File: config.mk
export PLATFORM = asap7
export DESIGN_NAME = run_sequencer
export DESIGN_NICKNAME = d
export VERILOG_FILES = /design/src/rtl/run_sequencer.sv
export SDC_FILE = /design/constraint.sdc
export NUM_CORES = 1
export LEC_CHECK = 0
export BUFFER_PORTS_ARGS = -buffer_cell BUFx2_ASAP7_75t_R
export CAP_MARGIN = 20
export CORE_MARGIN = 1
export CORE_UTILIZATION = 50
export CORNER = BC
export DETAILED_ROUTE_END_ITERATION = 6
export HOLD_SLACK_MARGIN = 2.0
export PLACE_DENSITY = 0.82
export REMOVE_ABC_BUFFERS = 1
export SYNTH_ARGS = -nofsm -noshare
export SYNTH_HDL_FRONTEND = slang
export SYNTH_SLANG_ARGS = --single-unit
File: constraint.sdc
# times in ps, capacitances in fF
create_clock -name clk -period 270 [get_ports clk]
set_input_delay 27 -clock clk [delete_from_list [all_inputs] [get_ports clk]]
set_output_delay 27 -clock clk [all_outputs]
set_load 5 [all_outputs]
File: src/rtl/run_sequencer.sv
`default_nettype none
// ============================================================================
//  Module   : run_sequencer
//  Purpose  : Host-side run controller for the single-cycle CPU core. For each
//             program it holds the core in reset, presents the program's
//             start PC, releases the core, waits for done and counts the
//             execution cycles. Runs one selected program or all three in
//             order (0 = 3-way multiply, 1 = pattern search, 2 = min pair
//             distance).
//  Ports    :
//    clk           in   system clock, rising edge
//    reset_n       in   asynchronous active-low reset
//    start         in   one-cycle start pulse, honoured only when idle
//    run_all       in   with start: run programs 0,1,2 in succession
//    prog_sel      in   with start (run_all=0): program to run, 3 illegal
//    core_done     in   core done level, meaningful only while running
//    core_reset    out  active-high reset to the core
//    core_start_pc out  start PC presented to the core
//    busy          out  high whenever not idle
//    run_done      out  one-cycle pulse per completed program
//    cur_prog      out  program currently or last run
//    cycle_count   out  run cycles of the current/last program
//    timeout       out  sticky watchdog abort flag
//    prog_err      out  one-cycle pulse on an illegal program select
//  Revision : 1.0 - initial release
// ============================================================================
module run_sequencer #(
    parameter int                PC_W       = 8,
    parameter int                CYC_W      = 16,
    parameter int                RST_CYCLES = 2,
    parameter int unsigned       TIMEOUT    = 32'h0000_FFFF,
    parameter logic [PC_W-1:0]   PROG0_PC   = 8'h00,
    parameter logic [PC_W-1:0]   PROG1_PC   = 8'h40,
    parameter logic [PC_W-1:0]   PROG2_PC   = 8'h80
) (
    input  logic               clk,
    input  logic               reset_n,
    input  logic               start,
    input  logic               run_all,
    input  logic [1:0]         prog_sel,
    input  logic               core_done,
    output logic               core_reset,
    output logic [PC_W-1:0]    core_start_pc,
    output logic               busy,
    output logic               run_done,
    output logic [1:0]         cur_prog,
    output logic [CYC_W-1:0]   cycle_count,
    output logic               timeout,
    output logic               prog_err
);

    localparam logic [1:0] c_IDLE = 2'd0;
    localparam logic [1:0] c_HOLD = 2'd1;
    localparam logic [1:0] c_RUN  = 2'd2;
    localparam logic [1:0] c_NEXT = 2'd3;

    localparam int                   c_HOLD_W    = (RST_CYCLES > 1) ? $clog2(RST_CYCLES) : 1;
    localparam logic [c_HOLD_W-1:0]  c_HOLD_LAST = c_HOLD_W'(RST_CYCLES - 1);
    localparam logic [CYC_W-1:0]     c_TIMEOUT   = CYC_W'(TIMEOUT);
    localparam logic [CYC_W-1:0]     c_CNT_MAX   = '1;

    logic [1:0]          r_state;
    logic [1:0]          w_state_nxt;
    logic [c_HOLD_W-1:0] r_hold_cnt;
    logic                r_all;
    logic                w_all_nxt;
    logic [1:0]          w_prog_nxt;
    logic [CYC_W-1:0]    w_cnt_inc;
    logic [CYC_W-1:0]    w_cnt_nxt;
    logic                w_timeout_nxt;
    logic                w_illegal;
    logic                w_hold_entry;

    function automatic logic [PC_W-1:0] prog_pc(input logic [1:0] p);
        case (p)
            2'd0:    prog_pc = PROG0_PC;
            2'd1:    prog_pc = PROG1_PC;
            default: prog_pc = PROG2_PC;
        endcase
    endfunction

    // Saturating increment of the run-cycle counter.
    assign w_cnt_inc = (cycle_count == c_CNT_MAX) ? cycle_count : cycle_count + CYC_W'(1);

    always_comb begin
        w_state_nxt   = r_state;
        w_all_nxt     = r_all;
        w_prog_nxt    = cur_prog;
        w_cnt_nxt     = cycle_count;
        w_timeout_nxt = timeout;
        w_illegal     = 1'b0;
        case (r_state)
            c_IDLE: begin
                if (start) begin
                    if (run_all) begin
                        w_prog_nxt    = 2'd0;
                        w_all_nxt     = 1'b1;
                        w_cnt_nxt     = '0;
                        w_timeout_nxt = 1'b0;
                        w_state_nxt   = c_HOLD;
                    end else if (prog_sel == 2'd3) begin
                        w_illegal     = 1'b1;
                    end else begin
                        w_prog_nxt    = prog_sel;
                        w_all_nxt     = 1'b0;
                        w_cnt_nxt     = '0;
                        w_timeout_nxt = 1'b0;
                        w_state_nxt   = c_HOLD;
                    end
                end
            end
            c_HOLD: begin
                if (r_hold_cnt == c_HOLD_LAST) begin
                    w_state_nxt = c_RUN;
                end
            end
            c_RUN: begin
                // Done wins over the watchdog; the done cycle is not counted.
                if (core_done) begin
                    w_state_nxt = c_NEXT;
                end else begin
                    w_cnt_nxt = w_cnt_inc;
                    if (w_cnt_inc >= c_TIMEOUT) begin
                        w_timeout_nxt = 1'b1;
                        w_all_nxt     = 1'b0;
                        w_state_nxt   = c_IDLE;
                    end
                end
            end
            default: begin // c_NEXT
                if (r_all && (cur_prog < 2'd2)) begin
                    w_prog_nxt  = cur_prog + 2'd1;
                    w_cnt_nxt   = '0;
                    w_state_nxt = c_HOLD;
                end else begin
                    w_all_nxt   = 1'b0;
                    w_state_nxt = c_IDLE;
                end
            end
        endcase
    end

    assign w_hold_entry = (w_state_nxt == c_HOLD) && (r_state != c_HOLD);

    // Outputs are registered from the next-state decode so that they line up
    // exactly with the state they describe (core_reset low only in RUN, etc.).
    always_ff @(posedge clk or negedge reset_n) begin
        if (!reset_n) begin
            r_state       <= c_IDLE;
            r_hold_cnt    <= '0;
            r_all         <= 1'b0;
            core_reset    <= 1'b1;
            core_start_pc <= PROG0_PC;
            busy          <= 1'b0;
            run_done      <= 1'b0;
            cur_prog      <= 2'd0;
            cycle_count   <= '0;
            timeout       <= 1'b0;
            prog_err      <= 1'b0;
        end else begin
            r_state     <= w_state_nxt;
            r_all       <= w_all_nxt;
            cur_prog    <= w_prog_nxt;
            cycle_count <= w_cnt_nxt;
            timeout     <= w_timeout_nxt;
            prog_err    <= w_illegal;
            core_reset  <= (w_state_nxt != c_RUN);
            busy        <= (w_state_nxt != c_IDLE);
            run_done    <= (w_state_nxt == c_NEXT);

            if (w_hold_entry) begin
                r_hold_cnt    <= '0;
                core_start_pc <= prog_pc(w_prog_nxt);
            end else if (r_state == c_HOLD) begin
                r_hold_cnt    <= r_hold_cnt + c_HOLD_W'(1);
            end
        end
    end

endmodule
`default_nettype wire

==> results of run 1 <==
## through the flow
step                hold WS, ps  setup WS (ps)  std cells  utilization, %
finish                     1.17           14.6        353            61.5
detailed placement         45.5           23.6        345            59.9
CTS                        2.69           18.5        353            61.5
global placement           44.8           27.0        345            59.9
global route               2.12           12.8        353            61.5
floorplan                  1.21           11.2        246               -
## synth_stat cells, types with 2 or more instances
library cell	count	area, um^2
OR2x4	3	0.350
AOI21x1	3	0.350
AO21x1	18	1.57
DFFASRHQNx1	29	11.0
OR3x2	2	0.204
OR2x2	3	0.262
OAI21x1	17	1.98
AND5x1	2	0.233
AND2x2	8	0.700
BUFx3	2	0.175
OA211x2	2	0.233
AND3x1	6	0.525
OAI22x1	4	0.583
XNOR2x2	4	0.642
OR4x1	9	0.919
AND4x1	2	0.204
NOR2x1	8	0.700
INVx1	34	1.49
OR3x1	9	0.787
NAND2x1	12	1.05
OA22x2	2	0.292
BUFx6f	2	0.292
BUFx2	13	0.948
OA31x2	3	0.656
NOR3x1	4	0.642
OR5x1	2	0.233
OA21x2	18	1.84
## sequential cells by signal, indices dropped and copies added (netlist names)
name           cells
busy               1
core_reset         1
core_start_pc      2
cur_prog           2
cycle_count       16
prog_err           1
r_all              1
r_hold_cnt         1
r_state            2
run_done           1
timeout            1
## how the worst max path moves through the flow
stage / startpoint / cells past startpoint / to
2_1_floorplan: cycle_count[0]$_DFFE_PN0P_ / 6 / busy$_DFF_PN0_
3_3_place_gp: cycle_count[7]$_DFFE_PN0P_ / 6 / busy$_DFF_PN0_
3_5_place_dp: cycle_count[7]$_DFFE_PN0P_ / 6 / busy$_DFF_PN0_
4_1_cts: cycle_count[7]$_DFFE_PN0P_ / 6 / busy$_DFF_PN0_
5_1_grt: cycle_count[7]$_DFFE_PN0P_ / 6 / busy$_DFF_PN0_
6_report: cycle_count[7]$_DFFE_PN0P_ / 6 / busy$_DFF_PN0_
## layer usage
| metal | up-vias | global-route usage [%] |
|---|---|---|
| M3 | 133 | 14.3 |
| M7 | - | 0 |
| M2 | 1263 | 16.9 |
| M1 | 885 | - |
| M5 | 0 | 3.03 |
| M6 | 0 | 0 |
| M4 | 35 | 1.77 |
## layout by cell type, fill, tap and decap left out, types with 3 or more instances in the layout
cell	instances
AND2x2	8
AND3x1	6
AO21x1	18
AOI21x1	3
BUFx2	36
BUFx3	12
DFFASRHQNx1	29
INVx1	34
NAND2x1	12
NOR2x1	8
NOR3x1	4
OA21x2	18
OA31x2	3
OAI21x1	17
OAI22x1	4
OR2x2	3
OR2x4	3
OR3x1	9
OR4x1	9
TIEHIx1	29
TIELOx1	6
XNOR2x2	4
## kinds of logic (layout without fill, tap and decap cells)
family / Yosys count / after routing / synth area share, %
DFF: 29 / 29 / 36.5
AOI/OAI and AO/OA: 73 / 73 / 28.1
xor gates and xnor gates: 4 / 4 / 2.13
buffers and inverters: 52 / 85 / 10.0
other: 2 / 35 / 0.290
and+or+nand+nor: 71 / 71 / 23.0
## worst max-delay path, cell delays in order (launching register included)
cell and delay [ps]:
DFFASRHQNx1 63, OR4x1 41, OR3x1 37, OA21x2 27, OR4x1 25, OR4x1 29
AO221x2 25
## power groups by stage
stage,sequential (uW),clock (uW),combinational [uW]
after floorplan,222,0,268
after global placement,202,0,357
after detailed placement,203,0,359
after CTS,199,139,360
after global routing,201,144,374
final,199,138,360
## cell type report
class / count / area, um^2
fillers: 334 / 22.5
well taps: 56 / 1.63
multi-input cells: 148 / 16.0
inverters: 34 / 1.49
clock buffers: 7 / 0.831
tie cells: 35 / 1.53
clock inverters: 1 / 0.0875
repair buffers: 43 / 3.31
flip-flops and latches: 29 / 11.0
==> results by stage, run 1 <==
Pwr:
- In this run the static leakage power is 0.0188 uW.
- The internal power of the cells totals 395 uW.
- IR analysis of the VDD net gives a maximum drop of 4.82 mV.
- The clock network is responsible for 19.8% of the overall power.
- Registers are responsible for 28.5% of the overall power.
- In this run the power spent charging and discharging nets is 301 uW.
- Combinational cells account for 51.7% of the total power.
- The total power density per cell area is 19400 nW/um^2.
- The power after layout is 696 uW.
- The net switching share of the total power is 43.2%.

Logic synthesis:
- The fraction of the yosys area taken by sequential cells is 36.5%.
- The cell area that synthesis handed to floorplanning was 30.1 um^2.
- Counting every instance in the synthesized netlist gives 231.
- The synthesized area divided by synthesized cell count is 0.130 um^2.
- The number of distinct standard cells referenced by the synthesized netlist is 37.
- For this run, the number of Yosys warnings is 1.
- Counting flops with an async set or reset pin after synthesis yields a share of 100%.
- In this run, synthesis produced a sequential element count of 29.
- The most common flop cell mapped by yosys is DFFASRHQNx1.

STA:
- The number of hold violations in the final report is 0.
- The top achievable clock speed is 3920 MHz.
- The aggregate negative setup slack is 0 ps.
- Headroom to the max-slew limit came out at 63.6%.
- Setup violations remaining at the end of the flow were counted as 0.
- The max-slew violation total from the final report is 0.
- In the finished design, the share of the clock period the worst path needs comes to 94.6%.
- Setup repair after global routing left no endpoint under its margin.
- The setup clock skew after layout is 4.07 ps.
- After layout, the minimum clock period comes to 255 ps.
- For the pin with the worst max-slew slack, the measured transition is 116 ps.

Die:
- The die covers 95.3 um^2.
- In this run the standard cell core region covers 58.4 um^2.
- During I/O placement, the number of pins put on the boundary was 38.
- The horizontal die dimension is 9.76 um.
- The effective utilization at floorplan is 51.6%.
- The floorplan has 28 rows.
- The die is 9.76 um tall.

Setup path:
- Data on the critical path is required at its endpoint by 303 ps.
- For the worst flop-to-flop path, the logic depth is 6.
- The highest fanout seen on the critical path is 7.
- STA classifies the critical path startpoint as a flop.
- The slack of the worst reg-to-reg path is 15 ps.
- The worst setup path is of the reg2reg kind.
- The beginning of the worst register-to-register path is cycle_count[7]$_DFFE_PN0P_.
- STA classifies the critical path endpoint as a flop.
- The capturing point of the worst reg2reg path is busy$_DFF_PN0_.
- The arrival time reported for the critical path endpoint is 288 ps.

Drt:
- Before antenna repair, the detailed router went through 4 iterations.
- The average detailed-routed wire length per instance is 1.60 um.
- The DRC violation total after the first TritonRoute iteration is 46.
- The final route contains 2316 vias.
- The routed design has 564 um of wire.
- After detailed routing, the M3 layer carries 276 um of wire.
- Signal routing reaches up to M5.
- The M2 routed wirelength after detailed routing is 217 um.
- The post-route antenna net violation count is 0.
- Dividing the detail-routed via count by the number of cells gives 6.56.
- In the routed design, unresolved DRC markers number 0.
- The routed design uses 49 um of M4 wire.

Placed design:
- The area of placed instances is 35.0 um^2.
- The number of I/O port buffers is 31.
- The global placer's final weighted congestion is 0.559.
- The wire-length estimate of the detail-placed layout is 431 um.

Clocking:
- At the later pin of the worst-skew pair, clock insertion delay measures 38 ps.
- The count of instances resized after the clock tree is built is 0.
- The number of levels the H-tree was split into is 2.
- Buffers inserted during clock tree synthesis total 5.
- Buffers added to address setup during post-CTS repair amount to 0.
- TritonCTS built the clock tree.
- Buffers inserted to repair hold after CTS numbered 0.
- After clock tree synthesis, the clock-pin slew on the worst setup and hold paths is 23 ps.
- Counting every sink on the clock net gives 29.
- Counting along the longest clock path gives a buffer depth of 2.
- The clock root buffer is BUFx2.

Global route:
- The final global-route overflow total is 0.
- The overall fraction of global-route tracks in use is 7.36%.
- The via count of the first global-routing pass is 2073.
- The first global-routing pass estimated 919 um of wire.
- The pin count of the biggest net entering global routing is 30.

Finish:
- The number of diodes is 0.
- In the final design database the tool counted 303 nets.
- From synthesis to final layout, the design area changed by 19.2%.
- After routing the design area is 35.9 um^2.
- Of the cells placed in the final design, the portion with a size suffix greater than 1 is 33.7%.

Flow run:
- The number of violations of the max-capacitance limit is 0.

Worst hold path:
- The kind of path behind the tightest hold check is in2async.

Run status:
- The flow ran to the end, and the final reports show no timing, DRC or antenna violations.
Note: power is estimated with default switching activity, not from simulation.
==> run 2, diff against run 1 <==
--- a/config.mk
+++ b/config.mk
@@ -8,11 +8,11 @@
 export BUFFER_PORTS_ARGS = -buffer_cell BUFx2_ASAP7_75t_R
 export CAP_MARGIN = 20
 export CORE_MARGIN = 1
-export CORE_UTILIZATION = 50
+export CORE_UTILIZATION = 57
 export CORNER = BC
 export DETAILED_ROUTE_END_ITERATION = 6
 export HOLD_SLACK_MARGIN = 2.0
-export PLACE_DENSITY = 0.82
+export PLACE_DENSITY = 0.91
 export REMOVE_ABC_BUFFERS = 1
 export SYNTH_ARGS = -nofsm -noshare
 export SYNTH_HDL_FRONTEND = slang
==> run 2 against run 1 <==
  * Critical path depth did not move
  * Setup slack got worse by 0.79 ps
  * Highest routed layer unchanged
  * Maximum frequency is 0.31% lower
  * Critical path type unchanged
  * Global-route usage grew 1.2 points
  * Routed wire length grew 2.5%
  * Clock skew is 0.61 ps lower
  * Die area is 9.8% lower
==> results by stage, run 2 (synthesized netlist as in run 1, its figures left out) <==
Run status:
- The flow ran to the end, and the final reports show no timing, DRC or antenna violations.

STA:
- The worst relative slew slack is 63.9% (+0.26 points).
- The number of hold violations in the final report is 0 (unchanged).
- The transition time at the pin with the least slew margin was 116 ps (-0.846 ps).
- The aggregate negative setup slack is 0 ps (unchanged).
- The top achievable clock speed came to 3900 MHz (-0.31%).
- The final critical-path share of the clock period was 94.9% (+0.29 points).
- The count of final setup violators is 0 (unchanged).
- The setup clock skew after layout was 3.46 ps (-0.605 ps).
- The max-slew violation total from the final report is 0 (unchanged).
- The minimum hold slack was 3.52 ps (+2.35 ps).
- Setup repair after global routing left no endpoint under its margin.
- The shortest period the worst path allows is 256 ps (+0.794 ps).

Finish:
- The most flop-heavy register is cycle_count.
- The area growth from synthesis to layout is 18.3%.
- The number of nets at the end of the flow is 304 (+0.33%).
- The post-layout utilization of the core is 70.2% (+8.7 points).
- Leaving out fill and tap cells, the most frequent cell in the layout is BUFx2.
- Leaving out fill and tap cells, the most frequent cells in the layout are BUFx2 (37), INVx1 (34), DFFASRHQNx1 (29), TIEHIx1 (29).
- The proportion of layout cells with a drive suffix above 1 is 33.9% (+0.22 points).
- The cell area after layout is 35.6 um^2 (-0.73%).
- The flip-flop count of the largest register after layout is 16 (unchanged).
- The number of diodes is 0 (unchanged).

Global route:
- The via count of the first global-routing pass is 2091 (+0.87%).
- The pin count of the biggest net entering global routing was 30 (unchanged).
- The final global-route overflow total is 0 (unchanged).
- The global-route track usage on M4 came to 2.60% (+0.83 points).
- The overall fraction of global-route tracks in use is 8.56% (+1.2 points).
- The M2 track demand over resource in global routing is 18.7% (+1.8 points).
- The M3 global-route usage was 17.3% (+3.1 points).
- The global-route wire length before repair is 951 um (+3.5%).
- After global routing, the most crowded layer is M2.

Setup path:
- The beginning of the worst register-to-register path is cycle_count[7]$_DFFE_PN0P_.
- The critical path is of the reg2reg type.
- The highest fanout seen on the critical path was 7 (unchanged).
- The number of cells traversed by the worst register-to-register path is 6 (unchanged).
- The worst setup path is captured at a flop.
- The slack of the worst reg-to-reg path is 14 ps (about the same).
- The arrival time reported for the critical path endpoint is 290 ps (+2 ps).
- The critical path launch point type is a flop.
- The capturing point of the worst reg2reg path is busy$_DFF_PN0_.
- The required arrival time at the worst endpoint is 304 ps (about the same).
- The origin of the worst setup path is cycle_count[7]$_DFFE_PN0P_.

Flow run:
- The number of violations of the max-capacitance limit is 0 (unchanged).

Worst hold path:
- The kind of path behind the tightest hold check is in2reg.
- The hold-critical path depth is 2.
- The end of the worst hold path is run_done$_DFF_PN0_.
- The startpoint of the lowest-slack hold path is core_done.

Pwr:
- The static leakage came to 0.0186 uW (-1.1%).
- The power after layout was 669 uW (-4.0%).
- The total power density per cell area is 18800 nW/um^2 (-3.3%).
- The worst-case vdd ir drop was 4.95 mV (+2.6%).

Drt:
- The number of vias after detailed routing is 2343 (+1.2%).
- The DRC violation total after the first TritonRoute iteration is 56 (+22%).
- The number of iterations in the first detailed-routing pass was 2 (-2).
- The sum of routed wire length over all layers is 578 um (+2.5%).
- The routed wire length on M4 is 58 um (+18%).
- The average detailed-routed wire length per instance is 1.65 um (+3.4%).
- The routed length on M3 was 292 um (+5.8%).
- The M2 routed wirelength after detailed routing is 204 um (-6.0%).
- The post-route antenna net violation count is 0 (unchanged).
- The routed via count divided by cell count is 6.69 (+2.0%).
- The post-route DRC violation count was 0 (unchanged).

Clocking:
- The total clock sinks is 29 (unchanged).
- The clock root buffer is BUFx2.
- TritonCTS built the clock tree.
- The clock latency of the later-clocked register in the worst-skew pair is 38 ps (about the same).
- The buffer levels on the longest clock path is 2 (unchanged).
- The number of buffers inserted during clock tree synthesis is 5 (unchanged).
- The clock transition time at the flip-flop clock pins of the worst setup and hold paths came to 24 ps (about the same).
- The number of levels the H-tree was split into is 2 (unchanged).

Die:
- The chip height is 9.27 um (-5.0%).
- The count of standard-cell rows is 26 (-7.1%).
- The effective utilization at floorplan is 59.3% (+7.7 points).
- The full die area is 86.0 um^2 (-9.8%).
- The count of boundary I/O pins was 38 (unchanged).
- The horizontal die dimension is 9.27 um (-5.0%).
- The area of the core is 50.8 um^2 (-13%).

Placed design:
- The HPWL after detailed placement came to 435 um (+0.93%).
- The area of placed instances is 34.9 um^2 (-0.33%).
- The number of I/O port buffers is 31 (unchanged).
- The global placer's final weighted congestion is 0.544 (-2.7%).
## run 2: layout make-up
cell class	instances	area (um^2)
multi-input cells	148	16.0
fillers	265	15.1
flip-flops and latches	29	11.0
repair buffers	44	3.38
tie cells	35	1.53
well taps	52	1.52
inverters	34	1.49
clock buffers	6	0.539
clock inverters	2	0.160
## run 2: worst max-delay path by stage
stage | to | slack (ps)
after floorplan | busy$_DFF_PN0_ | 11
after global placement | busy$_DFF_PN0_ | 28
after detailed placement | busy$_DFF_PN0_ | 23
after CTS | busy$_DFF_PN0_ | 18
after global routing | busy$_DFF_PN0_ | 13
final | busy$_DFF_PN0_ | 14
## run 2: power by group
group,total (uW),internal [uW],switching (uW),leakage [uW]
registers,198,168,29.3,0.00308
clock network,109,45.9,63.3,0.000484
logic,362,150,212,0.0150
total,669,364,304,0.0186
## run 2: per-layer routing
metal,part of all wire (%),up-vias
M7,0,-
M6,0,0
M5,4.0,0
M4,10,26
M3,51,168
M2,35,1262
M1,-,887
## run 2: stage by stage
step	std cells	worst slack, ps
floorplan	246	11.2
global placement	341	27.7
detailed placement	341	22.7
CTS	350	17.6
global route	350	12.8
finish	350	13.9
## run 2: critical path, cell delays in order, from the launching register on
cell	delay, ps
DFFASRHQNx1	61
OR4x1	41
OR3x1	38
OA21x2	28
OR4x1	25
OR4x1	29
AO221x2	26
## run 2: what timing repair did
action                     in CTS  in global routing
setup endpoints to repair       0                  0
hold endpoints to repair        3                  0
setup buffers                   0                  0
gates resized for setup         0                  0
hold buffers                    1                  0
==> run 3, diff against run 2 <==
--- a/config.mk
+++ b/config.mk
@@ -10,9 +10,11 @@
 export CORE_MARGIN = 1
 export CORE_UTILIZATION = 57
 export CORNER = BC
+export CTS_CLUSTER_SIZE = 16
 export DETAILED_ROUTE_END_ITERATION = 6
 export HOLD_SLACK_MARGIN = 2.0
-export PLACE_DENSITY = 0.91
+export PLACE_DENSITY = 0.88
+export RECOVER_POWER = 50
 export REMOVE_ABC_BUFFERS = 1
 export SYNTH_ARGS = -nofsm -noshare
 export SYNTH_HDL_FRONTEND = slang
==> run 3 against run 2 <==
  * Final cell count unchanged
  * Setup slack better by 4.7 ps
  * Clock skew rose by 0.14 ps
  * Critical path depth unchanged
  * Worst hold slack worse by 1.1 ps
  * Via count is 0.85% higher
  * Non-clock buffer count stayed put
==> results by stage, run 3 (synthesized netlist as in run 1, its figures left out) <==
STA:
- The number of hold violations in the final report is 0 (unchanged).
- The top achievable clock speed was 3980 MHz (+1.9%).
- The transition time at the pin with the least slew margin was 115 ps (-0.962 ps).
- The worst relative slew slack is 64.2% (+0.30 points).
- Setup repair after global routing left no endpoint under its margin.
- The setup clock skew after layout is 3.60 ps (+0.137 ps).
- The max-slew violation total from the final report came to 0 (unchanged).
- The count of final setup violators is 0 (unchanged).
- The shortest period the worst path allows is 251 ps (-4.70 ps).
- The aggregate negative setup slack is 0 ps (unchanged).
- The final critical-path share of the clock period was 93.1% (-1.7 points).

Pwr:
- The net switching share of the total power was 45.7% (+0.16 points).
- The switching power of the nets was 306 uW (+0.65%).
- The part of the power in registers is 29.7% (about the same).
- The total power density per cell area is 18800 nW/um^2 (+0.30%).
- The worst-case vdd ir drop is 6.00 mV (+21%).
- The internal power came to 364 uW (about the same).
- The combinational share of power was 53.9% (-0.2 points).
- The clock network fraction of total power is 16.5% (+0.2 points).
- The static leakage came to 0.0186 uW (unchanged).

Finish:
- The number of diodes came to 0 (unchanged).
- The flip-flop count of the largest register after layout is 16 (unchanged).
- In the layout the commonest cells are BUFx2 (37), INVx1 (34), DFFASRHQNx1 (29), TIEHIx1 (29).
- The area growth from synthesis to final layout was 18.3% (unchanged).
- The most common library cell in the layout ignoring fill and taps is BUFx2.
- The post-layout utilization of the core came to 70.2% (unchanged).
- The layout filler cell count was 267 (+0.75%).
- The number of nets at the end of the flow came to 304 (unchanged).
- The number of standard cells in the layout, taps in and fillers out is 350 (unchanged).
- More flip-flops sit in one register than any other, and that register is cycle_count.
- The sequential cell area came to 11.0 um^2 (unchanged).
- The multi-input logic area was 16.0 um^2 (unchanged).
- The proportion of layout cells with a drive suffix above 1 was 33.9% (unchanged).

Clocking:
- The clock transition time at the flip-flop clock pins of the worst setup and hold paths is 24 ps (about the same).
- In this run the clock root is driven by a BUFx2.
- The TritonCTS clock tree is built.
- The number of buffers inserted during clock tree synthesis is 5 (unchanged).
- The count of instances resized after the clock tree is built is 0 (unchanged).
- The total clock sinks was 29 (unchanged).
- The number of levels the H-tree was split into came to 2 (unchanged).
- The clock latency of the later-clocked register in the worst-skew pair was 39 ps (about the same).
- The buffer levels on the longest clock path was 2 (unchanged).

Global route:
- The pin count of the biggest net entering global routing is 30 (unchanged).
- The final global-route overflow total is 0 (unchanged).
- The via count of the first global-routing pass is 2108 (+0.81%).
- The overall fraction of global-route tracks in use came to 8.42% (-0.14 points).
- The global-route wire length before repair is 951 um (unchanged).

Setup path:
- The master of the slowest instance on the critical path is DFFASRHQNx1.
- The signal on the critical path passes through OR4x1 > OR3x1 > OA21x2 > OR4x1 > OR4x1 > AO221x2.
- The combined buffer and inverter count along the critical path came to 0 (unchanged).
- The highest fanout seen on the critical path is 7 (unchanged).
- The worst setup path is of the reg2reg kind.
- The worst setup path is launched from a flop.
- The dominant delay contributor by cell family on the critical path is simple AND/OR/NAND/NOR gates.
- The most numerous cell on the critical path is OR4x1.
- The required arrival time at the worst endpoint came to 305 ps (+2 ps).
- The arrival time reported for the critical path endpoint is 287 ps (-3 ps).
- The slack of the worst reg-to-reg path is 19 ps (+5 ps).
- The worst setup path is captured at a flop.
- The delay of the slowest critical-path stage is 61 ps (about the same).

Drt:
- The routed via count divided by cell count is 6.75 (+0.85%).
- The number of vias after detailed routing is 2363 (+0.85%).
- The number of iterations in the first detailed-routing pass is 2 (unchanged).
- The sum of routed wire length over all layers is 581 um (+0.52%).
- The post-route antenna net violation count is 0 (unchanged).
- The DRC violation total after the first TritonRoute iteration is 68 (+21%).
- The post-route DRC violation count is 0 (unchanged).
- The average detailed-routed wire length per instance was 1.66 um (+0.52%).

Placed design:
- The number of I/O port buffers is 31 (unchanged).
- The placed cell count came to 341 (unchanged).
- The global placer's final weighted congestion came to 0.544 (+0.11%).
- The HPWL after detailed placement was 441 um (+1.3%).

Die:
- The chip height came to 9.27 um (unchanged).
- The horizontal die dimension is 9.27 um (unchanged).
- The count of standard-cell rows was 26 (unchanged).
- The full die area was 86.0 um^2 (unchanged).
- The count of boundary I/O pins came to 38 (unchanged).
- The area of the core came to 50.8 um^2 (unchanged).
- The effective utilization at floorplan is 59.3% (unchanged).

Flow run:
- The number of violations of the max-capacitance limit is 0 (unchanged).

Worst hold path:
- The worst hold path belongs to the class in2reg.

Run status:
- The run finished with clean final reports.
## run 3: cell counts in the layout (fill, tap and decap cells not counted)
No cell type changed its count.
## run 3: layer usage
| metal | GRT usage (%) | wire [um] |
|---|---|---|
| M2 | 18.6 | 202 |
| M3 | 16.4 | 285 |
| M4 | 2.69 | 67 |
| M5 | 3.55 | 25 |
| M6 | 0 | 0 |
| M7 | 0 | 0 |
## run 3: per-stage QoR
stage          setup WS (ps)  area (um^2)  total power [uW]  hold slack, ps
2_1_floorplan           11.2         30.0               490            1.21
3_3_place_gp            27.7         34.9               558            45.0
3_5_place_dp            23.1         34.9               563            45.6
4_1_cts                 20.0         35.6               669            2.02
5_1_grt                 14.3         35.6               691            2.14
6_report                18.6         35.6               671            2.44
## run 3: final cells by class
| class | count | area share (%) |
|---|---|---|
| clock buffers | 6 | 1.51 |
| repair buffers | 44 | 9.49 |
| clock inverters | 2 | 0.450 |
| well taps | 52 | 4.25 |
| inverters | 34 | 4.17 |
| tie cells | 35 | 4.29 |
| flip-flops and latches | 29 | 30.8 |
| multi-input cells | 148 | 45.0 |
## run 3: power by group through the flow
stage | registers [uW] | clock network, uW | logic (uW)
after floorplan | 222 | 0 | 268
final | 199 | 110 | 361
after CTS | 199 | 110 | 360
after detailed placement | 203 | 0 | 359
after global placement | 203 | 0 | 355
after global routing | 202 | 115 | 374
## run 3: final timing paths
| path | start | to | cells after the start |
|---|---|---|---|
| max | cycle_count[7]$_DFFE_PN0P_ | busy$_DFF_PN0_ | 6 |
| min | core_done | run_done$_DFF_PN0_ | 2 |
| max reg2reg | cycle_count[7]$_DFFE_PN0P_ | busy$_DFF_PN0_ | 6 |
| min reg2reg | cycle_count[14]$_DFFE_PN0P_ | cycle_count[14]$_DFFE_PN0P_ | 1 |
| max in group asynchronous | reset_n | core_reset$_DFF_PN1_ | 2 |
| min in group asynchronous | reset_n | core_start_pc[7]$_DFFE_PN0P_ | 2 |
## run 3: timing repair
item / in CTS / in global routing
endpoints found under the hold margin: 0 / 10
setup buffers: 0 / 0
hold buffers: 0 / 1
## run 3: worst reg2reg max path, stage delays in order, from the launching register on
cell and delay [ps]:
DFFASRHQNx1 61, OR4x1 42, OR3x1 37, OA21x2 28, OR4x1 25, OR4x1 29
AO221x2 25
